File: config.mk
export PLATFORM = ihp-sg13g2
export DESIGN_NAME = pipe_hazard_unit_flat
export DESIGN_NICKNAME = d
export VERILOG_FILES = /design/src/rtl/pipe_hazard_unit_if.sv /design/src/rtl/pipe_hazard_unit.sv /design/src/flat_wrapper.sv
export SDC_FILE = /design/constraint.sdc
export NUM_CORES = 1
export LEC_CHECK = 0
export BUFFER_PORTS_ARGS = -buffer_cell sg13g2_buf_2
export CORE_ASPECT_RATIO = 1.1
export CORE_MARGIN = 20
export CORE_UTILIZATION = 55
export DETAILED_ROUTE_END_ITERATION = 12
export PLACE_DENSITY = 0.82
export SETUP_SLACK_MARGIN = 0.05
export SLEW_MARGIN = 10
export SYNTH_ARGS = -nofsm -noshare
export SYNTH_HDL_FRONTEND = slang
export SYNTH_SLANG_ARGS = --single-unit
File: constraint.sdc
create_clock -name d_clk -period 1.8 [get_ports d_clk]
set_input_delay 0.09 -clock d_clk [delete_from_list [all_inputs] [get_ports d_clk]]
set_output_delay 0.09 -clock d_clk [all_outputs]
set_load 0.05 [all_outputs]
File: src/rtl/pipe_hazard_unit_if.sv
// pipe_hazard_unit_if: ID/EX hazard-control bundle.
// master = pipeline datapath, slave = pipe_hazard_unit.
interface pipe_hazard_unit_if #(
   parameter int AWIDTH    = 5,
   parameter int NSRC      = 2,
   parameter int FWD_DEPTH = 2
);
   localparam int SELW = $clog2(FWD_DEPTH + 1);

   logic                   i_id_valid;
   logic [NSRC*AWIDTH-1:0] i_id_src;
   logic [NSRC-1:0]        i_id_src_used;
   logic [AWIDTH-1:0]      i_id_rd;
   logic                   i_id_regwr;
   logic                   i_id_load;
   logic                   i_id_mul;
   logic                   i_ex_redirect;

   logic                   o_stall;
   logic                   o_flush_ifid;
   logic                   o_flush_idex;
   logic                   o_ex_hold;
   logic [NSRC*SELW-1:0]   o_fwd_sel;
   logic                   o_mdu_busy;

   modport master (
      output i_id_valid,
      output i_id_src,
      output i_id_src_used,
      output i_id_rd,
      output i_id_regwr,
      output i_id_load,
      output i_id_mul,
      output i_ex_redirect,
      input  o_stall,
      input  o_flush_ifid,
      input  o_flush_idex,
      input  o_ex_hold,
      input  o_fwd_sel,
      input  o_mdu_busy
   );

   modport slave (
      input  i_id_valid,
      input  i_id_src,
      input  i_id_src_used,
      input  i_id_rd,
      input  i_id_regwr,
      input  i_id_load,
      input  i_id_mul,
      input  i_ex_redirect,
      output o_stall,
      output o_flush_ifid,
      output o_flush_idex,
      output o_ex_hold,
      output o_fwd_sel,
      output o_mdu_busy
   );
endinterface

File: src/rtl/pipe_hazard_unit.sv
// pipe_hazard_unit: scoreboard-based forwarding, load-use stall,
// redirect flush; multi-cycle MUL/DIV hold when HAZ_MDU_EN is defined.
module pipe_hazard_unit #(
   parameter int AWIDTH    = 5,
   parameter int NSRC      = 2,
   parameter int FWD_DEPTH = 2,
   parameter int MUL_LAT   = 4
) (
   input logic               d_clk,
   input logic               d_rst,
   pipe_hazard_unit_if.slave hz
);
   localparam int SELW = $clog2(FWD_DEPTH + 1);

   typedef struct packed {
      logic              valid;
      logic              regwr;
      logic              load;
      logic [AWIDTH-1:0] rd;
   } slot_t;

   localparam slot_t BUBBLE = '0;

   slot_t                  slot_q [0:FWD_DEPTH];
   slot_t                  slot0_nxt;
   slot_t                  id_slot;
   logic [NSRC*AWIDTH-1:0] ex_src_q;
   logic [NSRC*AWIDTH-1:0] ex_src_nxt;
   logic [NSRC-1:0]        ex_used_q;
   logic [NSRC-1:0]        ex_used_nxt;

   logic                   run_q;
   logic                   mdu_busy;
   logic                   ex_hold;
   logic                   redirect;
   logic                   lu_hit;
   logic                   load_use;
   logic                   stall;
   logic                   issue;
   logic [NSRC*SELW-1:0]   fwd_sel;

   // Outputs stay quiet until one full cycle after reset release.
   always_ff @(posedge d_clk or negedge d_rst) begin
      if (!d_rst) run_q <= 1'b0;
      else        run_q <= 1'b1;
   end

`ifdef HAZ_MDU_EN
   localparam int CNTW = 4;

   logic [CNTW-1:0] mdu_cnt_q;

   assign mdu_busy = (mdu_cnt_q != '0);

   // Occupancy counter: loads when a MUL/DIV enters EX, counts down.
   always_ff @(posedge d_clk or negedge d_rst) begin
      if (!d_rst)
         mdu_cnt_q <= '0;
      else if (mdu_busy)
         mdu_cnt_q <= mdu_cnt_q - CNTW'(1);
      else if (issue && hz.i_id_mul)
         mdu_cnt_q <= CNTW'(MUL_LAT - 1);
   end
`else
   localparam int unused_lat = MUL_LAT;

   logic unused_mul;

   assign unused_mul = hz.i_id_mul;
   assign mdu_busy   = 1'b0;
`endif

   // A redirect is squashed while a multi-cycle op owns EX.
   assign redirect = run_q & hz.i_ex_redirect & ~mdu_busy;
   assign ex_hold  = run_q & mdu_busy;
   assign stall    = run_q & ~redirect
                   & (load_use | mdu_busy);
   assign issue    = hz.i_id_valid & ~stall & ~redirect;

   assign id_slot = '{
      valid: 1'b1,
      regwr: hz.i_id_regwr,
      load:  hz.i_id_load,
      rd:    hz.i_id_rd
   };

   // Load in EX whose (non-zero) destination is read in ID.
   always_comb begin
      lu_hit = 1'b0;
      for (int n = 0; n < NSRC; n++) begin
         if (hz.i_id_src_used[n] &&
             hz.i_id_src[n*AWIDTH +: AWIDTH] == slot_q[0].rd)
            lu_hit = 1'b1;
      end
      load_use = hz.i_id_valid
               & slot_q[0].valid
               & slot_q[0].load
               & slot_q[0].regwr
               & (slot_q[0].rd != '0)
               & lu_hit;
   end

   // Youngest matching producer behind EX wins; a load one stage
   // behind EX has no data yet, so it is skipped.
   always_comb begin
      fwd_sel = '0;
      for (int n = 0; n < NSRC; n++) begin : g_op
         logic [AWIDTH-1:0] src;
         logic [SELW-1:0]   sel;
         src = ex_src_q[n*AWIDTH +: AWIDTH];
         sel = '0;
         if (ex_used_q[n] && src != '0) begin
            for (int k = FWD_DEPTH; k >= 1; k--) begin
               if (slot_q[k].valid &&
                   slot_q[k].regwr &&
                   slot_q[k].rd == src &&
                   !(k == 1 && slot_q[k].load))
                  sel = SELW'(k);
            end
         end
         fwd_sel[n*SELW +: SELW] = sel;
      end
   end

   // EX slot: keep on hold, take the ID op on issue, else bubble.
   always_comb begin
      slot0_nxt   = BUBBLE;
      ex_src_nxt  = '0;
      ex_used_nxt = '0;
      unique case (1'b1)
         ex_hold: begin
            slot0_nxt   = slot_q[0];
            ex_src_nxt  = ex_src_q;
            ex_used_nxt = ex_used_q;
         end
         issue: begin
            slot0_nxt   = id_slot;
            ex_src_nxt  = hz.i_id_src;
            ex_used_nxt = hz.i_id_src_used;
         end
         default: ;
      endcase
   end

   // Scoreboard shift; a held EX op leaves a bubble behind it.
   always_ff @(posedge d_clk or negedge d_rst) begin
      if (!d_rst) begin
         for (int k = 0; k <= FWD_DEPTH; k++)
            slot_q[k] <= BUBBLE;
         ex_src_q  <= '0;
         ex_used_q <= '0;
      end else begin
         for (int k = FWD_DEPTH; k >= 2; k--)
            slot_q[k] <= slot_q[k-1];
         slot_q[1] <= ex_hold ? BUBBLE : slot_q[0];
         slot_q[0] <= slot0_nxt;
         ex_src_q  <= ex_src_nxt;
         ex_used_q <= ex_used_nxt;
      end
   end

   assign hz.o_stall      = stall;
   assign hz.o_flush_ifid = redirect;
   assign hz.o_flush_idex = redirect;
   assign hz.o_ex_hold    = ex_hold;
   assign hz.o_mdu_busy   = run_q & mdu_busy;
   assign hz.o_fwd_sel    = run_q ? fwd_sel : '0;

endmodule

File: src/flat_wrapper.sv
// flat-port wrapper written by rule: the top's interface ports become plain ports
module pipe_hazard_unit_flat 
#(
   parameter int AWIDTH    = 5,
   parameter int NSRC      = 2,
   parameter int FWD_DEPTH = 2,
   parameter int MUL_LAT   = 4
)
  (d_clk, d_rst, hz_i_id_valid, hz_i_id_src, hz_i_id_src_used, hz_i_id_rd, hz_i_id_regwr, hz_i_id_load, hz_i_id_mul, hz_i_ex_redirect, hz_o_stall, hz_o_flush_ifid, hz_o_flush_idex, hz_o_ex_hold, hz_o_fwd_sel, hz_o_mdu_busy);
  pipe_hazard_unit_if #(.AWIDTH(AWIDTH), .NSRC(NSRC), .FWD_DEPTH(FWD_DEPTH)) hz_i ();
  input logic d_clk;
  input logic d_rst;
  input wire logic [$bits(hz_i.i_id_valid)-1:0] hz_i_id_valid;
  input wire logic [$bits(hz_i.i_id_src)-1:0] hz_i_id_src;
  input wire logic [$bits(hz_i.i_id_src_used)-1:0] hz_i_id_src_used;
  input wire logic [$bits(hz_i.i_id_rd)-1:0] hz_i_id_rd;
  input wire logic [$bits(hz_i.i_id_regwr)-1:0] hz_i_id_regwr;
  input wire logic [$bits(hz_i.i_id_load)-1:0] hz_i_id_load;
  input wire logic [$bits(hz_i.i_id_mul)-1:0] hz_i_id_mul;
  input wire logic [$bits(hz_i.i_ex_redirect)-1:0] hz_i_ex_redirect;
  output wire logic [$bits(hz_i.o_stall)-1:0] hz_o_stall;
  output wire logic [$bits(hz_i.o_flush_ifid)-1:0] hz_o_flush_ifid;
  output wire logic [$bits(hz_i.o_flush_idex)-1:0] hz_o_flush_idex;
  output wire logic [$bits(hz_i.o_ex_hold)-1:0] hz_o_ex_hold;
  output wire logic [$bits(hz_i.o_fwd_sel)-1:0] hz_o_fwd_sel;
  output wire logic [$bits(hz_i.o_mdu_busy)-1:0] hz_o_mdu_busy;
  assign hz_i.i_id_valid = hz_i_id_valid;
  assign hz_i.i_id_src = hz_i_id_src;
  assign hz_i.i_id_src_used = hz_i_id_src_used;
  assign hz_i.i_id_rd = hz_i_id_rd;
  assign hz_i.i_id_regwr = hz_i_id_regwr;
  assign hz_i.i_id_load = hz_i_id_load;
  assign hz_i.i_id_mul = hz_i_id_mul;
  assign hz_i.i_ex_redirect = hz_i_ex_redirect;
  assign hz_o_stall = hz_i.o_stall;
  assign hz_o_flush_ifid = hz_i.o_flush_ifid;
  assign hz_o_flush_idex = hz_i.o_flush_idex;
  assign hz_o_ex_hold = hz_i.o_ex_hold;
  assign hz_o_fwd_sel = hz_i.o_fwd_sel;
  assign hz_o_mdu_busy = hz_i.o_mdu_busy;
  pipe_hazard_unit #(.AWIDTH(AWIDTH), .NSRC(NSRC), .FWD_DEPTH(FWD_DEPTH), .MUL_LAT(MUL_LAT)) u_core (.d_clk(d_clk), .d_rst(d_rst), .hz(hz_i));
endmodule
## Yosys cells after proc, flatten, opt, wreduce, memory -nomap -nowiden

Cells that the tools add are included.

| storage, ports and cells | value |
|---|---|
| register bits after elaboration | 36 |
| bits in latches | 0 |
| bits in writable memories | 0 |
| ROM bits | 0 |
| output and inout bits | 9 |
| word-level logic and storage cells | 60 |
| memories | 0 |

| cells by class | value |
|---|---|
| add/subtract/negate cells | 0 |
| multiply operators | 0 |
| div/mod/pow operators | 0 |
| $lt $le $gt $ge | 0 |
| equality and inequality tests | 6 |
| shifts and indexed selects | 0 |
| muxes and demuxes | 12 |
| bitwise operators | 12 |
| reduce and logical (&&, ||, !) cells | 16 |

Operator list:

| operator | number |
|---|---|
| == test 5 bit | 6 |
| nonzero test 5 bit | 3 |
| 2-to-1 mux 2 bit | 7 |
| logical AND 1 bit | 12 |
| bitwise AND 1 bit | 10 |
| 2-to-1 mux 10 bit | 1 |
| 2-to-1 mux 8 bit | 1 |
| 2-to-1 mux 4 bit | 1 |
| 2-to-1 mux 1 bit | 2 |
| inverter 1 bit | 2 |
| zero test 1 bit | 1 |

## Logic depth before layout (Yosys ltp)

Gate-level depths: netlist of run 1.

| logic depth | value |
|---|---|
| depth after elaboration | 10 |
| depth in mapped cells | 6 |
| depth with buffers taken out | 5 |

## Least setup slack after synthesis of run 1

OpenSTA, ideal clock, no wires.

| timing | value |
|---|---|
| path type | flip-flop to output port |
| from | register u_core.ex_src_q[7] |
| to | output hz_o_fwd_sel[2] |
| data arrival time | 1.072 ns |
| required time | 1.710 ns |
| setup slack | 0.638 ns |
| stages on the path, launching flop included | 5 |
| path buffers | 0 |
| cell sequence | dfrbpq_1 > xor2_1 > nor4_1 > nand3_1 > nor3_1 |

| on the way | value |
|---|---|
| longest elaborated chain between the ends | 6 |
| elaborated cells on any way between the ends | 8 |
| classes of those cells | eq/ne: 1; mux: 3; reduce/logical: 4 |

RTL lines:

| what | line | RTL |
|---|---|---|
| start, declared | pipe_hazard_unit.sv:27 | `logic [NSRC*AWIDTH-1:0] ex_src_q;` |
| start signal, assigned | pipe_hazard_unit.sv:157 | `ex_src_q <= ex_src_nxt;` |
| == test 5 bit | pipe_hazard_unit.sv:116 | `slot_q[k].rd == src &&` |
| logical AND 1 bit | pipe_hazard_unit.sv:115 | `slot_q[k].regwr &&` |
| logical AND 1 bit | pipe_hazard_unit.sv:116 |  |
| 2-to-1 mux 2 bit | pipe_hazard_unit.sv:114 | `if (slot_q[k].valid &&` |
| 2-to-1 mux 2 bit (*) | pipe_hazard_unit.sv:112 | `if (ex_used_q[n] && src != '0) begin` |
| 2-to-1 mux 4 bit (*) | pipe_hazard_unit.sv:167 | `assign hz.o_fwd_sel = run_q ? fwd_sel : '0;` |
| end, declared | flat_wrapper.sv:25 | `output wire logic [$bits(hz_i.o_fwd_sel)-1:0] hz_o_fwd_sel;` |

Mark *: on every way between the ends. The rest lies on a longest branch, timed or not.

## Worst setup path after layout of run 1

| timing | value |
|---|---|
| from | register u_core.slot_q[17] (netlist bit) |
| to | register u_core.ex_used_q[0] |

| on the way | value |
|---|---|
| longest elaborated chain between the ends | 10 |
| elaborated cells on any way between the ends | 14 |
| classes of those cells | eq/ne: 2; mux: 3; bitwise: 6; reduce/logical: 3 |

RTL lines:

| what | line | RTL |
|---|---|---|
| start, declared | pipe_hazard_unit.sv:24 | `slot_t slot_q [0:FWD_DEPTH];` |
| start signal, assigned by index | pipe_hazard_unit.sv:154 | `slot_q[k] <= slot_q[k-1];` |
| == test 5 bit | pipe_hazard_unit.sv:92 | `hz.i_id_src[n*AWIDTH +: AWIDTH] == slot_q[0].rd)` |
| logical AND 1 bit | pipe_hazard_unit.sv:91 | `if (hz.i_id_src_used[n] &&` |
| 2-to-1 mux 1 bit (2 in a row) | pipe_hazard_unit.sv:91 |  |
| bitwise AND 1 bit (*) | pipe_hazard_unit.sv:100 | `& lu_hit;` |
| bitwise AND 1 bit (*) | pipe_hazard_unit.sv:77 | `& (load_use \| mdu_busy);` |
| inverter 1 bit (*) | pipe_hazard_unit.sv:78 | `assign issue = hz.i_id_valid & ~stall & ~redirect;` |
| bitwise AND 1 bit (*) (2 in a row) | pipe_hazard_unit.sv:78 |  |
| 2-to-1 mux 2 bit (*) | pipe_hazard_unit.sv:130 | `unique case (1'b1)` |
| named net u_core.ex_used_nxt[0] | pipe_hazard_unit.sv:30 | `logic [NSRC-1:0] ex_used_nxt;` |
| end signal, assigned | pipe_hazard_unit.sv:158 | `ex_used_q <= ex_used_nxt;` |
| end, declared | pipe_hazard_unit.sv:29 | `logic [NSRC-1:0] ex_used_q;` |

Mark *: on every way through the listed nets, which the timed path passes. The rest lies on a longest branch.

==> impl_metrics.py, run 1 <==
metrics = {
    "yosys": {
        "syn_area_per_cell_um2": 19.7,
        "synth-main-ff-cell": "dfrbpq_1",
        "netlist_area_um2": 2840,
        "ys_ff_latch": 36,
        "ys_types": 22,
        "yosys.area.top_type": "dfrbpq_1",
        "yosysMostFrequentCell": "dfrbpq_1",
        "netlist_top_cells_area": "dfrbpq_1, xor2_1, nor2_1, xnor2_1, inv_1",
        "yosys_warnings": 1,
        "synthCells": 144,
        "synth_commonest_cells": "dfrbpq_1, inv_1, nor2_1",
        "synth_seq_area_share_pct": 62.1,
        "synth_top_area_share_pct": 62.1,
    },
    "worst_setup_path": {
        "critical_path_class": "reg -> reg",
        "slowest_delay_ns": 0.31,
        "critPathArrivalTime_ns": 1.44,
        "r2r_start": "u_core.slot_q[17]",
        "reg2reg_depth": 6,
        "crit_family": "compound AO/OA/AOI/OAI gates",
        "start_kind": "flop",
        "cp_cell_sequence": "xor2_1 -> nor4_1 -> a22oi_1 -> o21ai_1 -> buf_1 -> nor2_1",
        "cp_max_fo": 7,
        "end_kind": "flop",
        "reg2reg_setup_slack_ns": 0.45,
        "regToRegEndpoint": "u_core.ex_used_q[0]",
        "cp_num_buf_inv": 1,
        "crit_required_ns": 1.89,
        "slowest_stage": "o21ai_1",
    },
    "hold_path": {
        "hold_depth": 3,
        "min_to": "u_core.slot_q[20]",
        "min-delay-start": "hz_i_id_rd[4]",
        "min_path_type": "in -> reg",
    },
    "placed_design": {
        "post-dp-hpwl_um": 3660,
        "io_buffers": 29,
        "gp_congestion": 0.537,
        "placed_cells": 177,
        "pre_cts_ws_ns": 0.475,
    },
    "detailed_routing": {
        "ant_nets": 0,
        "route.detailed.drc": 0,
        "viasPerCell": 5.38,
        "num_vias": 1027,
        "wire_per_inst_um": 23.7,
        "drt_pass1_iterations": 4,
        "drtIter0Drc": 55,
        "routed_wl_um": 4530,
    },
    "global_route": {
        "grt_pass1_vias": 1071,
        "grt_pass1_wl_um": 7290,
        "grt_max_degree": 9,
        "grtUsageTotal_pct": 5.50,
        "antenna_found_initial": 0,
        "grt.overflow.total": 0,
    },
    "timing": {
        "final_hold_viol_count": 0,
        "slew_headroom_pct": 86.6,
        "fin_tns_setup_ns": 0,
        "worstMarginPinSlew_ns": 0.336,
        "setup_ws_ns": 0.455,
        "post-route-period-util_pct": 74.7,
        "finalMaxSlewViolations": 0,
        "drv_fanout": 0,
        "fin_skew_ns": 0.00301,
        "setup-violations-final": 0,
        "final.min_clock_period_ns": 1.35,
        "rsz0062_at_grt": "false",
        "fmax_mhz": 743,
    },
    "floorplan": {
        "dieArea_um2": 12500,
        "coreArea_um2": 4900,
        "dieHeight_um": 115,
        "die_w_um": 108,
        "rows": 19,
        "initial_core_util_pct": 58.0,
        "n_tap_cell": 0,
        "io_pins": 33,
    },
    "final_layout": {
        "layout.nets": 213,
        "antennaDiodeCount": 0,
        "drive_gt1_share_pct": 19.9,
        "n_fill_cell": 242,
        "syn2layout_area_growth_pct": 15.7,
        "final_cells": 191,
    },
    "cts": {
        "cts_resized": 0,
        "clock-sinks": 36,
        "htree_num_levels": 3,
        "cts_hold_buf": 0,
        "cts_buffers": 9,
        "clk_path_buf_depth": 2,
        "tritoncts": "built",
        "cts_root_buf": "buf_4",
        "cts.reportedPaths.clkPinSlew_ns": 0.04,
        "postCtsSetupBuffers": 0,
        "clock_latency_ns": 0.21,
    },
    "run": {
        "max_cap_viol_count": 0,
    },
    "power_and_ir_drop": {
        "cellLeakagePower_uw": 0.116,
        "p_per_area_nw_per_um2": 492,
        "vdd_drop_max_mv": 1.58,
    },
    "outcome": {
        "outcome": "complete, no violations",
    },
}
state kept, by name, summed over array words and instances (netlist names):
name / flops
u_core.ex_used_q: 2
u_core.run_q: 1
u_core.slot_q: 23
u_core.ex_src_q: 10
final cells by class:
type                    instances  area, um^2  share of cell area (%)
flip-flops and latches         36        1760                    53.7
multi-input cells              79         889                    27.1
repair buffers                 38         337                    10.3
clock buffers                   9         131                    3.98
inverters                      22         120                    3.65
clock inverters                 4        21.8                   0.663
tie cells                       3        21.8                   0.663
worst max path at each step:
stage / start / end / slack (ns) / depth (start not counted)
2_1_floorplan: u_core.ex_src_q[7] / hz_o_fwd_sel[2] / 0.64 / 4
3_3_place_gp: u_core.slot_q[16] / u_core.ex_used_q[0] / 0.53 / 6
3_5_place_dp: u_core.slot_q[17] / u_core.ex_used_q[0] / 0.48 / 6
4_1_cts: u_core.slot_q[17] / u_core.ex_used_q[0] / 0.47 / 6
5_1_grt: u_core.slot_q[17] / u_core.ex_used_q[0] / 0.30 / 6
6_report: u_core.slot_q[17] / u_core.ex_used_q[0] / 0.45 / 6
metal layers:
| metal | routed length [um] | track usage (%) |
|---|---|---|
| Metal2 | 2790 | 16.2 |
| Metal3 | 1680 | 7.04 |
| Metal4 | 67 | 0 |
| Metal5 | 0 | 0 |
worst min-delay path, cell delays in order:
cell	delay, ns
buf_2	0.06
inv_1	0.03
nor2_1	0.03
metrics by stage:
step | hold slack, ns | util (%) | instance area, um^2 | power, uW
2_1_floorplan | 0.174 | - | 2840 | 1210
3_3_place_gp | 0.197 | 63.6 | 3120 | 1250
3_5_place_dp | 0.201 | 63.6 | 3120 | 1260
4_1_cts | 0.0122 | 66.8 | 3270 | 1620
5_1_grt | 0.00541 | 67.1 | 3280 | 1670
6_report | 0.0224 | 67.1 | 3280 | 1620
power by group:
group	total [uW]	internal, uW	switching, uW
Clock	366	190	176
Combinational	105	49.9	54.7
Sequential	1150	1120	23.1
placed cells by master, fill, tap and decap left out, drive strengths merged:
| cell type | count |
|---|---|
| buf | 46 |
| dfrbpq | 36 |
| inv | 26 |
| nor2 | 22 |
| xor2 | 20 |
| xnor2 | 10 |
| nor4 | 7 |
| o21ai | 3 |
| nand4 | 3 |
| nand3 | 2 |
| or4 | 2 |
| nor3 | 2 |
| and4 | 2 |
| tielo | 2 |
| nand3b | 1 |
| and2 | 1 |
| nand2b | 1 |
| nor2b | 1 |
| or3 | 1 |
| a22oi | 1 |
| dlygate4sd3 | 1 |
| tiehi | 1 |
kinds of logic (layout without fill, tap and decap cells):
kind of cell              Yosys count  in the layout  synth area share, %
other                               2              3                0.512
and+or+nand+nor                    45             45                 14.6
DFF                                36             36                 62.1
buffers and inverters              27             73                 6.01
xor gates and xnor gates           30             30                 15.3
AOI/OAI and AO/OA                   4              4                 1.34
Note: power is estimated with default switching activity, not from simulation.
==> inputs of run 2 (changes only) <==
CORE_UTILIZATION = 49   (was 55)
PLACE_DENSITY = 0.77   (was 0.82)
clock period = 1.09 ns   (was 1.8 ns; I/O delays follow)
==> impl_metrics.py, run 2 (synthesis results as in run 1) <==
metrics = {
    "worst_setup_path": {
        "end_kind": "flop",
        "critical_path_class": "reg -> reg",
        "start_kind": "flop",
        "cp_max_fo": 5,
        "critPathArrivalTime_ns": 1.30,
        "crit_required_ns": 1.19,
    },
    "floorplan": {
        "die_w_um": 113,
        "dieHeight_um": 120,
        "io_pins": 33,
        "coreArea_um2": 5440,
        "n_tap_cell": 0,
        "dieArea_um2": 13500,
        "rows": 20,
        "initial_core_util_pct": 52.1,
    },
    "cts": {
        "tritoncts": "built",
        "clk_path_buf_depth": 2,
        "clock-sinks": 36,
        "htree_num_levels": 3,
        "cts_buffers": 9,
        "cts_root_buf": "buf_4",
        "clock_latency_ns": 0.21,
        "cts.reportedPaths.clkPinSlew_ns": 0.04,
    },
    "timing": {
        "rsz0062_at_grt": "true",
        "fin_hold_ws_ns": 0.0151,
        "drv_fanout": 0,
        "setup_ws_ns": -0.113,
        "setup-violations-final": 25,
        "slew_headroom_pct": 90.8,
        "worstMarginPinSlew_ns": 0.230,
        "fin_tns_setup_ns": -2.27,
        "final_hold_viol_count": 0,
        "fin_skew_ns": 0.00468,
        "finalMaxSlewViolations": 0,
        "fmax_mhz": 831,
        "final.min_clock_period_ns": 1.20,
        "post-route-period-util_pct": 110,
    },
    "final_layout": {
        "drive_gt1_share_pct": 38.1,
        "regMostFlops": "u_core.slot_q",
        "n_fill_cell": 219,
        "regArea_um2": 1800,
        "multi_input_area_um2": 1010,
        "antennaDiodeCount": 0,
        "largest_register_ffs": 23,
        "layout.nets": 237,
        "largestRegisters": "u_core.slot_q x23, u_core.ex_src_q x10, u_core.ex_used_q x2",
        "syn2layout_area_growth_pct": 35.6,
        "final_cell_mix": "inv_1, buf_2, xor2_1",
        "final_common_cell": "inv_1",
    },
    "power_and_ir_drop": {
        "p_per_area_nw_per_um2": 713,
        "cellLeakagePower_uw": 0.133,
        "p_total_uw": 2740,
        "vdd_drop_max_mv": 3.08,
    },
    "placed_design": {
        "pre_cts_ws_ns": -0.0671,
        "io_buffers": 29,
        "post-dp-hpwl_um": 3540,
        "gp_congestion": 0.536,
    },
    "detailed_routing": {
        "num_vias": 1179,
        "route.detailed.drc": 0,
        "ant_nets": 0,
        "drt_pass1_iterations": 4,
        "routed_wl_um": 5160,
        "wire_per_inst_um": 24.0,
        "drtIter0Drc": 59,
        "viasPerCell": 5.48,
    },
    "global_route": {
        "grt_max_degree": 9,
        "antenna_found_initial": 0,
        "grt_pass1_wl_um": 7660,
        "grtUsageTotal_pct": 5.45,
        "grt.overflow.total": 0,
        "grt_pass1_vias": 1199,
    },
    "outcome": {
        "outcome": "finished with violations",
        "violations": "setup timing",
    },
    "hold_path": {
        "min_path_type": "in -> reg",
    },
    "run": {
        "max_cap_viol_count": 0,
    },
}
## run 2: layout make-up
type                    count  share of cell area (%)
tie cells                   3                   0.566
repair buffers             62                    19.5
clock buffers               9                    3.39
clock inverters             4                   0.566
multi-input cells          79                    26.2
inverters                  22                    3.11
flip-flops and latches     36                    46.7
## run 2: where the power goes
part	internal, uW	total (uW)	switching (uW)
Sequential	1870	1900	36.0
Clock	313	600	287
Combinational	127	242	114
## run 2: stage by stage
stage | instance area, um^2 | util (%) | std cells
after detailed placement | 3150 | 57.9 | 179
after CTS | 3700 | 68.0 | 211
final | 3850 | 70.7 | 215
after global routing | 3850 | 70.7 | 215
after global placement | 3150 | 57.9 | 179
after floorplan | 2860 | - | 145
## run 2: worst paths after layout
path / startpoint / to / slack, ns / cells past startpoint
setup / recovery: u_core.slot_q[19] / u_core.slot_q[19] / -0.11 / 6
hold / removal: hz_i_id_src[6] / u_core.ex_src_q[6] / 0.02 / 3
setup reg to reg: u_core.slot_q[19] / u_core.slot_q[19] / -0.11 / 6
hold reg to reg: u_core.slot_q[15] / u_core.slot_q[7] / 0.21 / 0
max in group asynchronous: d_rst / u_core.ex_src_q[5] / 0.73 / 2
min in group asynchronous: d_rst / u_core.slot_q[17] / 0.06 / 1
## run 2: per-layer routing
metal	vias up	share of wire, %	GRT usage [%]	wire [um]
Metal5	-	0	0	0
Metal4	0	5.7	0	294
Metal3	30	36	7.08	1840
Metal2	534	59	15.9	3030
Metal1	615	-	-	-
## run 2: repair_timing
action / in CTS / in global routing
resized for setup: 26 / 24
endpoints found under the hold margin: 15 / 1
hold buffers: 15 / 1
setup buffers: 4 / 3
pin swaps: 13 / 10
gates cloned: 0 / 0
setup endpoints to repair: 25 / 25
## run 2: critical path: stages, from the launching register on
cell      delay [ns]
dfrbpq_2        0.20
xor2_1          0.13
nor4_2          0.19
a22oi_1         0.13
o21ai_1         0.21
buf_2           0.19
nor2_2          0.05
==> inputs of run 3 (changes only) <==
PLACE_DENSITY = not set   (was 0.77)
PLACE_DENSITY_LB_ADDON = 0.2   (was not set)
==> impl_metrics.py, run 3 (synthesis results as in run 1) <==
metrics = {
    "worst_setup_path": {
        "critPathArrivalTime_ns": 1.31,
        "reg2reg_setup_slack_ns": -0.12,
        "end_kind": "flop",
        "start_kind": "flop",
        "r2r_start": "u_core.slot_q[17]",
        "cp_max_fo": 8,
        "regToRegEndpoint": "u_core.slot_q[20]",
        "crit_required_ns": 1.20,
        "critical_path_class": "reg -> reg",
        "reg2reg_depth": 8,
    },
    "cts": {
        "clk_path_buf_depth": 2,
        "cts.reportedPaths.clkPinSlew_ns": 0.04,
        "htree_num_levels": 3,
        "clock-sinks": 36,
        "tritoncts": "built",
        "cts_buffers": 9,
        "cts_root_buf": "buf_4",
        "clock_latency_ns": 0.22,
    },
    "global_route": {
        "grt_pass1_wl_um": 7540,
        "gr-usage-metal2_pct": 15.9,
        "grt_use_metal4_pct": 0,
        "grt_max_degree": 9,
        "antenna_found_initial": 0,
        "grt_busiest_layer": "Metal2",
        "grt_pass1_vias": 1167,
        "grt.overflow.total": 0,
        "grtUsageTotal_pct": 5.35,
        "globalRoutemetal3Util_pct": 6.70,
    },
    "outcome": {
        "violations": "setup timing",
        "outcome": "finished with violations",
    },
    "hold_path": {
        "min_path_type": "in -> reg",
        "hold_depth": 3,
        "min_to": "u_core.ex_src_q[3]",
        "min-delay-start": "hz_i_id_src[3]",
    },
    "timing": {
        "slew_headroom_pct": 91.6,
        "worstMarginPinSlew_ns": 0.212,
        "rsz0062_at_grt": "true",
        "drv_fanout": 0,
        "setup-violations-final": 25,
        "setup_ws_ns": -0.116,
        "post-route-period-util_pct": 111,
        "final_hold_viol_count": 0,
        "fmax_mhz": 829,
        "fin_tns_setup_ns": -2.32,
        "final.min_clock_period_ns": 1.21,
        "fin_skew_ns": 0.00355,
        "finalMaxSlewViolations": 0,
    },
    "final_layout": {
        "final_cell_mix": "buf_2, inv_1, xor2_1, nor2_2, dfrbpq_1",
        "drive_gt1_share_pct": 41.2,
        "largest_register_ffs": 23,
        "layout.nets": 243,
        "regMostFlops": "u_core.slot_q",
        "antennaDiodeCount": 0,
        "final_cells": 221,
        "fin_util_pct": 72.6,
        "n_fill_cell": 238,
        "final_common_cell": "buf_2",
        "syn2layout_area_growth_pct": 39.3,
        "final_cell_area_um2": 3950,
        "largestRegisters": "u_core.slot_q x23, u_core.ex_src_q x10, u_core.ex_used_q x2",
    },
    "detailed_routing": {
        "wire_per_inst_um": 22.7,
        "drt_pass1_iterations": 4,
        "drtIter0Drc": 67,
        "viasPerCell": 5.35,
        "route.detailed.drc": 0,
        "num_vias": 1183,
        "routed_wl_um": 5030,
        "ant_nets": 0,
    },
    "floorplan": {
        "coreArea_um2": 5440,
        "n_tap_cell": 0,
        "dieHeight_um": 120,
        "io_pins": 33,
        "rows": 20,
        "initial_core_util_pct": 52.1,
        "die_w_um": 113,
        "dieArea_um2": 13500,
    },
    "power_and_ir_drop": {
        "cellLeakagePower_uw": 0.124,
        "p_per_area_nw_per_um2": 700,
        "vdd_drop_max_mv": 10.2,
    },
    "placed_design": {
        "post-dp-hpwl_um": 3480,
        "io_buffers": 29,
        "placed_cells": 186,
        "gp_congestion": 0.512,
        "pre_cts_ws_ns": -0.00700,
        "place_area_um2": 3230,
    },
    "run": {
        "max_cap_viol_count": 0,
    },
}
-- run 3: layout make-up --
cell class                      instances  area, um^2  area share [%]
Clock inverter                          4        21.8           0.551
Multi-Input combinational cell         79        1040            26.2
Timing Repair Buffer                   68         824            20.8
Inverter                               22         125            3.17
Sequential cell                        36        1790            45.4
Tie cell                                3        21.8           0.551
Clock buffer                            9         131            3.30
-- run 3: worst max-delay path, stage by stage, from the launching register on --
cell and delay [ns]:
dfrbpq_2 0.20, xor2_1 0.12, nor4_2 0.15, a22oi_1 0.12
buf_1 0.10, o21ai_1 0.14, buf_2 0.14, buf_8 0.10
nor2_2 0.03
-- run 3: worst max path at each step --
stage                                 start            endpoint  slack, ns
after global placement    u_core.slot_q[16]  u_core.ex_src_q[6]       0.03
after CTS                 u_core.slot_q[15]     hz_o_fwd_sel[2]      -0.09
after floorplan                u_core.run_q  u_core.ex_src_q[0]       0.06
after global routing      u_core.slot_q[17]   u_core.slot_q[22]      -0.17
after detailed placement  u_core.slot_q[18]  u_core.ex_src_q[3]     -0.007
final                     u_core.slot_q[17]   u_core.slot_q[20]      -0.12
-- run 3: metal layers --
metal | part of all wire [%] | vias to the layer above | routed length [um]
Metal1 | - | 628 | -
Metal2 | 63 | 533 | 3140
Metal3 | 35 | 22 | 1770
Metal4 | 2.2 | 0 | 112
Metal5 | 0 | - | 0
-- run 3: where the power goes --
| part | switching (uW) | internal (uW) |
|---|---|---|
| clock network | 296 | 313 |
| logic | 119 | 139 |
| registers | 34.9 | 1870 |
| total | 450 | 2320 |
-- run 3: metrics by stage --
step                      total power (uW)  hold slack [ns]
after floorplan                       2000            0.138
after global placement                2090            0.198
after detailed placement              2090            0.200
after CTS                             2760         0.000214
after global routing                  2850          0.00704
final                                 2770          0.00870
-- run 3: what timing repair did --
| action | 4_1_cts | 5_1_grt |
|---|---|---|
| endpoints found under the hold margin | 14 | 1 |
| setup endpoints to repair | 23 | 25 |
| gates resized for setup | 49 | 11 |
| hold buffers | 14 | 1 |
| setup buffers | 6 | 1 |
| pin swaps | 12 | 13 |
